`config.mk`:
```
export PLATFORM = asap7
export DESIGN_NAME = pipe_stage_chain
export DESIGN_NICKNAME = d
export VERILOG_FILES = /design/src/rtl/pipe_stage_chain.sv
export SDC_FILE = /design/constraint.sdc
export NUM_CORES = 1
export LEC_CHECK = 0
export BUFFER_PORTS_ARGS = -buffer_cell BUFx2_ASAP7_75t_R
export CAP_MARGIN = 15
export CORE_ASPECT_RATIO = 0.7
export CORE_UTILIZATION = 50
export CORNER = TC
export DETAILED_ROUTE_END_ITERATION = 12
export PLACE_DENSITY = 0.73
export SYNTH_ARGS = -nofsm -noshare
export SYNTH_HDL_FRONTEND = slang
export SYNTH_SLANG_ARGS = --single-unit
export TNS_END_PERCENT = 50
```
`constraint.sdc`:
```
# times in ps, capacitances in fF
create_clock -name clk -period 250 [get_ports clk]
set_input_delay 25 -clock clk [delete_from_list [all_inputs] [get_ports clk]]
set_output_delay 25 -clock clk [all_outputs]
set_load 5 [all_outputs]
```
`src/rtl/pipe_stage_chain.sv`:
```
// Elastic pipeline-latch chain: carries a data word and a control bundle
// through DEPTH stages with a valid/ready handshake. Empty stages take new
// entries even while stages further down are stalled. A synchronous flush
// kills every in-flight entry.
module pipe_stage_chain #(
  parameter int WIDTH  = 32,
  parameter int CTRL_W = 9,
  parameter int DEPTH  = 3,
  parameter int CNT_W  = 2
) (
  input  logic              clk,
  input  logic              rst,
  input  logic              in_valid,
  output logic              in_ready,
  input  logic [WIDTH-1:0]  in_data,
  input  logic [CTRL_W-1:0] in_ctrl,
  input  logic              flush,
  output logic              out_valid,
  input  logic              out_ready,
  output logic [WIDTH-1:0]  out_data,
  output logic [CTRL_W-1:0] out_ctrl,
  output logic [CNT_W-1:0]  occupancy
);

  // Per-stage state. Stage 0 is next to the input. Stage DEPTH-1 drives the outputs.
  logic [DEPTH-1:0]  v;
  logic [WIDTH-1:0]  d [DEPTH];
  logic [CTRL_W-1:0] c [DEPTH];

  // r[i]: stage i may load from the stage before it this cycle.
  logic [DEPTH:0]    r;

  logic              take_in;
  logic              take_out;

  // Ready chain: stage i can advance when it is empty or everything past it moves.
  // Flattened to "out_ready, or some stage at or past i is empty" so that no
  // bit of r depends on another bit of r.
  assign r[DEPTH] = out_ready;
  for (genvar i = 0; i < DEPTH; i++) begin : g_ready
    assign r[i] = out_ready | ~(&v[DEPTH-1:i]);
  end

  assign in_ready  = r[0];
  assign out_valid = v[DEPTH-1];
  assign out_data  = d[DEPTH-1];
  assign out_ctrl  = c[DEPTH-1];

  assign take_in  = in_valid & r[0];
  assign take_out = v[DEPTH-1] & out_ready;

  // Stage registers: reset clears all state. Flush clears valid and control
  // but keeps the data. Otherwise each ready stage loads from its predecessor.
  // A bubble always loads ctrl=0 so that it never commits a write downstream.
  always_ff @(posedge clk) begin
    // NOTE: sequential state uses non-blocking assignments only, so every
    // stage samples its predecessor's pre-edge value and the shift is exact.
    if (rst) begin
      v <= '0;
      // NOTE: the data registers are reset as well, because out_data must read
      // 0 after reset. Leave other payload arrays unreset when nothing
      // observes them.
      for (int i = 0; i < DEPTH; i++) begin
        d[i] <= '0;
        c[i] <= '0;
      end
    end else if (flush) begin
      v <= '0;
      for (int i = 0; i < DEPTH; i++) begin
        c[i] <= '0;
      end
    end else begin
      if (r[0]) begin
        v[0] <= in_valid;
        d[0] <= in_data;
        c[0] <= in_valid ? in_ctrl : '0;
      end
      for (int i = 1; i < DEPTH; i++) begin
        if (r[i]) begin
          v[i] <= v[i-1];
          d[i] <= d[i-1];
          c[i] <= v[i-1] ? c[i-1] : '0;
        end
      end
    end
  end

  // Occupancy counter: +1 on an accepted input, -1 on a delivered output,
  // unchanged when both happen. Cleared by reset or flush.
  always_ff @(posedge clk) begin
    if (rst || flush) begin
      occupancy <= '0;
    end else begin
      unique case ({take_in, take_out})
        2'b10:   occupancy <= occupancy + CNT_W'(1);
        2'b01:   occupancy <= occupancy - CNT_W'(1);
        default: occupancy <= occupancy;
      endcase
    end
  end

endmodule
```
Word-level counts from Yosys, hierarchy flattened
Memories as Yosys holds them, arrays and structs flattened.
Cells that the tools add are included.
W data, S select, Z words.
- add/subtract/negate cells: 2
- equality and inequality tests: 2
- reductions and logical operators: 5
- bitwise logic cells: 17
- muxes and demuxes: 30
- operators by type and width (operator ; count):
    $mux W32 ; 3
    $mux W9 ; 9
    $mux W1 ; 17
    $or A1 B1 Y1 ; 12
    $pmux W2 S2 ; 1
    $not A1 Y1 ; 3
    $reduce_and A3 Y1 ; 1
    $add A2 B1 Y2 const B ; 1
    $and A1 B1 Y1 ; 2
    $eq A2 B1 Y1 const B ; 1
    $eq A2 B2 Y1 const B ; 1
    $reduce_and A2 Y1 ; 1
    $reduce_bool A2 Y1 ; 1
    $reduce_or A2 Y1 ; 1
    $sub A2 B1 Y2 const B ; 1
    $logic_or A1 B1 Y1 ; 1
- memory bits (writable): 123
- output and inout port bits: 45
- bits of input ports: 46
- flip-flop bits (word level): 5
- memories: 2
- logic and storage cells: 62
- memory list (name ; depth ; bits a word ; read ports ; clocked after memory_dff ; wr ports ; RTL line ; source):
    d ; 3 ; 32 ; 3 ; 0 ; 3 ; 27 ; logic [WIDTH-1:0] d [DEPTH];
    c ; 3 ; 9 ; 3 ; 0 ; 3 ; 28 ; logic [CTRL_W-1:0] c [DEPTH];

Depth between registers and ports, before layout
Gate-level depths: netlist of run 1.
- depth after elaboration: 8
- depth in mapped cells: 7
- depth with buffers taken out: 4

Least setup slack after synthesis of run 1
No wires, ideal clock.
- kind: register to register
- start point: register v[1]
- end point: memory d[0][10]
- cell stages (with the launch flop): 7
- library setup time: 17.5 ps
- buffers on the path: 3
- data required time: 232.5 ps
- arrival time: 230.7 ps
- slack: 1.8 ps
- period minus slack after synthesis: 248.2 ps
- path through: DFFHQNx1 OR4x1 BUFx3 NAND2x2 BUFx6f BUFx3 OA21x2
- RTL lines (element ; RTL line ; source):
    start: declaration ; 26 ; logic [DEPTH-1:0] v;
    start signal: indexed assignment ; 80 ; v[i] <= v[i-1];
    end: declaration ; 27 ;

Final worst setup path of run 1
- start point: register v[1]
- end point: output in_ready
- word-level cells in the longest chain between the ends: 3
- RTL lines (element ; RTL line ; source):
    $reduce_and A3 Y1 ; 41 ; assign r[i] = out_ready | ~(&v[DEPTH-1:i]);
    $not A1 Y1 ; 41 ;
    $or A1 B1 Y1 ; 41 ;
    end: declaration ; 14 ; output logic in_ready,
Every way passes these cells.

==> results of run 1 <==
[cell families (layout without fill, tap and decap cells)]
kind of cell    count (synthesis)  after routing  share of synthesized area (%)
compound gates                167            167                           28.8
simple gates                   54             54                           6.82
buf+inv                       132            329                           11.6
flops                         128            128                           52.8
[per-stage QoR]
stage	area [sq um]	setup TNS, ps
6_report	90.8	-7.13
5_1_grt	90.8	-26.6
4_1_cts	89.8	-5.88
3_5_place_dp	75.3	0
3_3_place_gp	75.3	0
2_1_floorplan	70.8	0
[critical path: cells and delay by family (launching register included)]
family                 cells  cell delay (ps)
flip-flops                 1               60
AND/OR/NAND/NOR            1               44
buffers and inverters      2               45
[cell type report]
cell class | instances | area, sq um
multi-input combinational | 221 | 25.3
tap | 72 | 2.10
fill | 609 | 46.7
clock buffer | 26 | 4.64
timing repair buffer | 240 | 18.5
clock inverter | 6 | 0.496
inverter | 57 | 2.49
sequential | 128 | 37.3
[synth_stat cells, drive strengths merged]
cell type  number
AOI22           1
AO21            5
AO32            9
OA211           1
DFFHQN        128
NOR2            2
NAND2           3
OR2             6
AND2            2
INV            57
AND4            2
OR3            37
AOI21           3
AOI211          1
BUF            75
OA21           33
OAI22          50
OR4             1
OAI21          64
AND3            1
[power by group through the flow]
stage	Sequential [W]	Combinational, W	Clock (W)
finish	0.000669	0.000149	0.000625
global route	0.000670	0.000156	0.000652
CTS	0.000669	0.000143	0.000628
detailed placement	0.000687	0.000110	0
global placement	0.000686	0.000109	0
floorplan	0.000684	0.0000907	0
[how the worst max path moves through the flow]
stage / from / endpoint / slack [ps] / cells after the start
after floorplan: v[1] / d[0][10] / 2 / 6
after global placement: v[1] / d[0][6] / 21 / 4
after detailed placement: v[1] / d[0][2] / 18 / 4
after CTS: v[1] / in_ready / -6 / 3
after global routing: v[1] / in_ready / -14 / 3
final: v[1] / in_ready / -7 / 3
[placed cells by master (no fill, tap or decap)]
cell	netlist	layout
DFFHQNx1	128	128
OA21x2	33	33
AOI22x1	1	1
NAND2x1	2	2
BUFx2	66	217
BUFx3	7	17
AND4x1	2	2
INVx1	57	57
AND3x1	1	1
OAI22x1	50	50
AND2x2	2	1
AO21x1	5	3
AO32x1	9	9
OAI21x1	64	64
NAND2x2	1	1
OR2x2	6	6
AO21x2	0	2
NOR2x1	2	2
BUFx12f	0	2
BUFx4	0	1
BUFx6f	2	5
BUFx4f	0	5
OA211x2	1	1
OR3x1	37	37
AND2x4	0	1
INVx5	0	2
AOI211x1	1	1
AOI21x1	3	3
INVx3	0	4
OR4x1	1	1
BUFx10	0	19
[timing repair]
item                                   CTS  global route
setup endpoints to repair                1            28
cloned                                   0             0
setup buffers                            2             0
hold buffers                           124             9
pin swaps                                1             0
endpoints found under the hold margin   46             9
resized for setup                        3            14
[state kept, by name (all words and copies together), names as in the netlist]
signal / count
d: 96
v: 3
c: 27
occupancy: 2
[per-layer routing]
layer	wire length [microns]	vias to the layer above	track usage [%]
M1	-	1972	-
M2	526	2547	19.0
M3	614	255	16.6
M4	118	77	3.56
M5	71	0	3.90
M6	0	0	0
M7	0	-	0
==> impl_metrics.toml, run 1 <==
[sta]
timing.hold.ws_ps = 8.47
fmaxAchievable_mhz = 3890
fin_crit_sh_pct = 103
clock_skew_ps = 5.44
timing.final.max_slew_violations = 0
report.final.setup_viol = 1
least_setup_slack_across_all_paths_after_layout_ps = -7.13
hold_viol = 0
rsz0062_at_grt = "yes"
timing_worst_slew_pin_value_ps = 79.5
finalWorstPathRequiredPeriod_ps = 257
timing.slew.headroom_pct = 75.2

[placed_design]
routabilityCongestion = 0.549
placement.io_buffers = 90
post-dp-hpwl_microns = 819
dp.cells = 583
worst_case_setup_slack_after_placement_ps = 18.3

[yosys]
synth_area_sq_um = 70.8
post_synthesis_sequential_area_ratio_pct = 52.8
synthTopCellsByArea = "DFFHQNx1, OAI21x1, OAI22x1"
syn_avg_cell_area_sq_um = 0.147
proportion_of_netlist_area_held_by_the_largest_area_contributor_pct = 52.8
ys_ff_latch = 128
syn-instance-count = 481
synth.distinct_cells = 23
yosysWarnings = 1
synth_area_leader_cell = "DFFHQNx1"
syn-num-nets = 527

[setup_path]
reg2reg_from = "v[1]"
reg2reg_to = "d[0][14]"
worst-endpoint-required_ps = 225
cp-start-kind = "flip-flop"
worstPathCellList = "OR4x1 -> BUFx3 -> BUFx6f"
arrival_ps = 232
worst-path-max-fanout = 4
r2r.worst_path.cells = 7
crit_slowest_cell = "DFFHQNx1"
cp_slowest_stage_delay_ps = 60
worst-r2r-setup-slack_ps = 0.8
critPathCaptureType = "output port"
crit_type = "reg2out"

[routing]
route.detailed.drc = 0
routed-via-count = 4851
totalWireLength_mm = 1.33
drt_iter0_markers = 108
vias_per_instance = 6.47
wl_per_cell_microns = 1.77
drt-pass1-iter-count = 3
detail-route-antenna-nets = 0

[cts]
clock_tree.htree_level_count = 4
clock_tree_buffer_depth = 2
cts-buffers-inserted = 17
insertion_delay_to_the_later_sink_of_the_worst_skew_pair_ps = 84
cts_tree = "built"
cts_sinks = 128
worst_setup_hold_path_clk_slew_ps = 14
clock_tree.root_cell = "BUFx4"

[global_routing]
first_global_vias = 4831
grt-ovfl-total = 0
grt_start_max_net_pins = 46
first_pass_grt_wire_length_mm = 2.17
grt_usage_pct = 8.74

[cells_and_area]
syn_to_final_growth_pct = 28.4
share_of_layout_cells_above_drive_strength_1_pct = 46.8
antenna-diode-count = 0
nets = 711
finalCoreUtilization_pct = 66.1
non_filler_cells_in_the_finished_layout = 750

[power_and_ir_drop]
p_comb_share_pct = 10.3
power.share.sequential_pct = 46.4
pwr-share-clk_pct = 43.3
power.net_switching_w = 0.000339
power_switching_share_pct = 23.5
total_power_w = 0.00144
power.density_cell_area_nw_per_um2 = 15900
power.static_leakage_nw = 82.1
max-vdd-ir-drop_uv = 5150
power_report.internal_total_w = 0.00110

[floorplanning]
io_pins = 91
initial_utilization_pct = 51.5
placement_rows = 36
die_area_sq_um = 194
x_dimension_of_the_die_microns = 16.2
core-area_sq_um = 138
floorplan.die.height_microns = 12.0

[min_path]
timing.hold.worst_path_depth = 4
hold_end = "occupancy[0]"
hold_path.startpoint = "flush"
hold_class = "in2reg"

[run_status]
failed_checks = "negative setup slack"
status = "finished, violations left"

[flow_run]
cap_violations = 0
Power figures use the tool's default switching activity.
==> run 2, diff against run 1 <==
==> constraint.sdc (replaced) <==
# times in ps, capacitances in fF
create_clock -name clk -period 250 [get_ports clk]
set_input_delay 25 -clock clk [delete_from_list [all_inputs] [get_ports clk]]
set_output_delay 25 -clock clk [all_outputs]
set_load 2 [all_outputs]
==> run 2 against run 1 <==
  * The flow still finishes with violations (negative setup slack)
  * Highest routed layer unchanged
  * Global-route usage unchanged
  * Clock skew about the same
  * Non-clock buffer count unchanged
  * Worst hold slack got worse by 0.20 ps
  * Largest power group unchanged
==> impl_metrics.toml, run 2 (same netlist as run 1, synthesis figures left out) <==
[cells_and_area]
syn_to_final_growth_pct = 28.4
finish.instance_area_sq_um = 90.8
mostFrequentLayoutCell = "BUFx2"
share_of_layout_cells_above_drive_strength_1_pct = 46.8
reg.largest.list = "d x96, c x27, v x3"
antenna-diode-count = 0
largest_register_ffs = 96
fillers = 610
nets = 711
regMostFlops = "d"
most-common-layout-cells = "BUFx2, DFFHQNx1, OAI21x1"

[floorplanning]
x_dimension_of_the_die_microns = 16.2
die_area_sq_um = 194
placement_rows = 36
io_pins = 91
floorplan.die.height_microns = 12.0
initial_utilization_pct = 51.5
core-area_sq_um = 138

[sta]
clock_skew_ps = 5.43
rsz0062_at_grt = "yes"
least_setup_slack_across_all_paths_after_layout_ps = -3.70
fin_crit_sh_pct = 101
fin_tns_setup_ps = -3.70
fmaxAchievable_mhz = 3940
timing.final.max_slew_violations = 0
timing_worst_slew_pin_value_ps = 79.9
hold_viol = 0
timing.slew.headroom_pct = 75.0
report.final.setup_viol = 1
finalWorstPathRequiredPeriod_ps = 254

[routing]
drt_iter0_markers = 97
routed-via-count = 4846
dr_wl_m4_microns = 121
vias_per_instance = 6.46
m2_length_microns = 520
detail-route-antenna-nets = 0
totalWireLength_mm = 1.32
route.detailed.drc = 0
detailed_routed_wire_length_on_m3_microns = 610
wl_per_cell_microns = 1.77
drt-pass1-iter-count = 5
uppermost_metal_layer_occupied_by_signal_nets = "M5"

[setup_path]
crit_type = "reg2out"
reg2reg_from = "v[1]"
cp-start-kind = "flip-flop"
worst-endpoint-required_ps = 225
worst-path-max-fanout = 4
critPathCaptureType = "output port"
startpoint_of_the_worst_setup_timing_path = "v[1]"
arrival_ps = 229

[cts]
insertion_delay_to_the_later_sink_of_the_worst_skew_pair_ps = 84
cts_sinks = 128
clock_tree_buffer_depth = 2
clock_tree.htree_level_count = 4
cts_tree = "built"
cts-buffers-inserted = 17
worst_setup_hold_path_clk_slew_ps = 14
clock_tree.root_cell = "BUFx4"

[run_status]
failed_checks = "negative setup slack"
status = "finished, violations left"

[flow_run]
cap_violations = 0

[placed_design]
post-dp-hpwl_microns = 819
placement.io_buffers = 90
dpl_cell_area_sq_um = 75.3
routabilityCongestion = 0.549

[global_routing]
first_pass_grt_wire_length_mm = 2.17
grt-ovfl-total = 0
grt_usage_pct = 8.74
grt_start_max_net_pins = 46
first_global_vias = 4831

[min_path]
hold_class = "in2reg"
hold_path.startpoint = "flush"

[power_and_ir_drop]
max-vdd-ir-drop_uv = 5150
power.density_cell_area_nw_per_um2 = 15800
power.static_leakage_nw = 82.0
## run 2: changes by cell type in the layout (fill, tap and decap cells not counted)
cell / delta
BUFx2: +1
BUFx3: -1
## run 2: routing by layer
| layer | vias up | GRT usage [%] |
|---|---|---|
| M1 | 1972 | - |
| M2 | 2533 | 19.0 |
| M3 | 264 | 16.6 |
| M4 | 77 | 3.56 |
| M5 | 0 | 3.90 |
| M6 | 0 | 0 |
| M7 | - | 0 |
## run 2: worst paths after layout
path                                     end  slack [ps]  cells after the start
worst min-delay path            occupancy[0]           8                      4
worst min register to register      c[0][11]          50                      1
worst max register to register      d[0][14]           2                      7
worst max-delay path                in_ready          -4                      3
## run 2: cell type report
| class | instances | area [sq um] | share of cell area (%) |
|---|---|---|---|
| timing repair buffer | 240 | 18.5 | 20.3 |
| multi-input combinational | 221 | 25.3 | 27.9 |
| tap | 72 | 2.10 | 2.31 |
| inverter | 57 | 2.49 | 2.74 |
| clock buffer | 26 | 4.64 | 5.10 |
| sequential | 128 | 37.3 | 41.1 |
| clock inverter | 6 | 0.496 | 0.546 |
## run 2: through the flow
stage | hold WS, ps | utilization [%] | total power [W] | setup WS [ps] | std cells
after floorplan | 32.4 | - | 0.000770 | 7.54 | 481
after global placement | 51.9 | 54.8 | 0.000790 | 20.6 | 583
after detailed placement | 52.1 | 54.8 | 0.000792 | 18.3 | 583
after CTS | -1.07 | 65.3 | 0.00143 | -3.44 | 741
after global routing | 4.78 | 66.1 | 0.00147 | -11.9 | 750
final | 8.27 | 66.1 | 0.00144 | -3.70 | 750
## run 2: what timing repair did
action	CTS	global route
pin swaps	1	0
hold buffers	124	9
setup buffers	2	0
resized for setup	2	13
hold endpoints to repair	46	9
setup endpoints to repair	1	27
## run 2: report_power, final
part,internal (W),switching [W]
registers,0.000646,0.0000233
logic,0.0000781,0.0000658
clock network,0.000380,0.000245
total,0.00110,0.000334
## run 2: worst max-delay path, cell delays in order (launching register included)
cell      delay [ps]
DFFHQNx1          60
OR4x1             43
BUFx3             24
BUFx6f            18
==> run 3, diff against run 2 <==
clock period = 270 ps   (was 250 ps; I/O delays follow)
==> run 3 against run 2 <==
  * The flow now finishes without violations
  * Via count decreased by 1.2%
  * Clock-buffer cell count is 3 higher
  * Final area fell by 0.13%
  * Critical endpoint is now d[0][6]
  * Clock skew grew 1.2 ps
==> impl_metrics.toml, run 3 (same netlist as run 1, synthesis figures left out) <==
[power_and_ir_drop]
pwr-share-clk_pct = 47.7
power_switching_share_pct = 21.6
total_power_w = 0.00143
max-vdd-ir-drop_uv = 5270
power.static_leakage_nw = 82.3
power.net_switching_w = 0.000308
p_comb_share_pct = 8.9
power.share.sequential_pct = 43.4
power_report.internal_total_w = 0.00112
power.density_cell_area_nw_per_um2 = 15700

[sta]
clock_skew_ps = 6.60
timing.slew.headroom_pct = 56.7
fin_crit_sh_pct = 99.1
fin_tns_setup_ps = 0
fmaxAchievable_mhz = 3740
timing.hold.ws_ps = 2.16
timing_worst_slew_pin_value_ps = 138
timing.final.max_slew_violations = 0
hold_viol = 0
rsz0062_at_grt = "yes"
report.final.setup_viol = 0
finalWorstPathRequiredPeriod_ps = 268

[global_routing]
first_global_vias = 4624
grt-ovfl-total = 0
grt_usage_pct = 8.33
first_pass_grt_wire_length_mm = 2.08
grt_start_max_net_pins = 64

[cts]
insertion_delay_to_the_later_sink_of_the_worst_skew_pair_ps = 85
cts_tree = "built"
clock_tree_buffer_depth = 2
cts-buffers-inserted = 17
cts_sinks = 128
clock_tree.htree_level_count = 4
worst_setup_hold_path_clk_slew_ps = 15
clock_tree.root_cell = "BUFx4"

[min_path]
hold_class = "in2reg"

[cells_and_area]
nets = 700
multi_input_area_sq_um = 25.3
reg.largest.list = "d x96, c x27, v x3"
syn_to_final_growth_pct = 28.2
regMostFlops = "d"
mostFrequentLayoutCell = "BUFx2"
antenna-diode-count = 0
sequential_cell_area_in_the_final_layout_sq_um = 37.3
largest_register_ffs = 96
most-common-layout-cells = "BUFx2, DFFHQNx1, OAI21x1"
fillers = 615
finalCoreUtilization_pct = 66.0
share_of_layout_cells_above_drive_strength_1_pct = 45.9
non_filler_cells_in_the_finished_layout = 739

[setup_path]
cp-start-kind = "flip-flop"
arrival_ps = 339
worst-path-max-fanout = 63
critPathCaptureType = "flip-flop"
crit_type = "reg2reg"
worst-endpoint-required_ps = 341

[run_status]
status = "finished clean"

[flow_run]
cap_violations = 0

[routing]
m2_length_microns = 523
drt-pass1-iter-count = 4
drt_iter0_markers = 100
uppermost_metal_layer_occupied_by_signal_nets = "M5"
vias_per_instance = 6.48
detailed_routed_wire_length_on_m3_microns = 606
detail-route-antenna-nets = 0
wl_per_cell_microns = 1.77
routed-via-count = 4789
dr_wl_m4_microns = 114
route.detailed.drc = 0
totalWireLength_mm = 1.31

[placed_design]
dp.cells = 578
placement.io_buffers = 90
routabilityCongestion = 0.555
post-dp-hpwl_microns = 819

[floorplanning]
placement_rows = 36
x_dimension_of_the_die_microns = 16.2
die_area_sq_um = 194
core-area_sq_um = 138
io_pins = 91
initial_utilization_pct = 51.5
floorplan.die.height_microns = 12.0
[run 3: per-stage QoR]
step | setup WS [ps] | cell area (sq um)
floorplan | 27.5 | 70.8
finish | 2.40 | 90.7
detailed placement | 22.5 | 75.0
global route | -3.10 | 90.7
CTS | 1.51 | 88.8
global placement | 26.6 | 75.0
[run 3: area by class of cell]
cell class / instances / area share (%)
multi-input combinational: 221 / 27.8
clock inverter: 3 / 0.273
sequential: 128 / 41.1
inverter: 57 / 2.75
tap: 72 / 2.31
timing repair buffer: 229 / 19.2
clock buffer: 29 / 6.51
[run 3: repair_timing]
action                                 CTS  global route
gates resized for setup                  1             1
pin swaps                                1             1
setup buffers                            3             2
endpoints found under the hold margin   46            23
cloned                                   0             0
setup endpoints to repair                1             1
hold buffers                           101            23
[run 3: power groups by stage]
stage | sequential, W | combinational [W] | clock, W
after floorplan | 0.000633 | 0.0000794 | 0
after global placement | 0.000635 | 0.0000958 | 0
after detailed placement | 0.000636 | 0.0000970 | 0
after CTS | 0.000619 | 0.000121 | 0.000685
after global routing | 0.000620 | 0.000133 | 0.000704
final | 0.000619 | 0.000127 | 0.000682
[run 3: worst paths after layout]
check        startpoint       end  slack (ps)  cells past startpoint
min           out_ready      v[2]           2                      4
min reg2reg     c[0][4]  c[0][13]          49                      1
max                v[2]   d[0][6]           2                      5
max reg2reg        v[2]   d[0][6]           2                      5
[run 3: routing by layer]
layer	global-route usage (%)	vias to the layer above
M7	0	-
M6	0	0
M5	2.93	0
M4	3.62	68
M3	15.6	249
M2	18.8	2522
M1	-	1950
[run 3: critical path, cell delays in order, from the launching register on]
cell and delay [ps]:
DFFHQNx1 54, OR4x1 50, NAND2x2 22, BUFx10 35, OA21x2 41, BUFx2 18
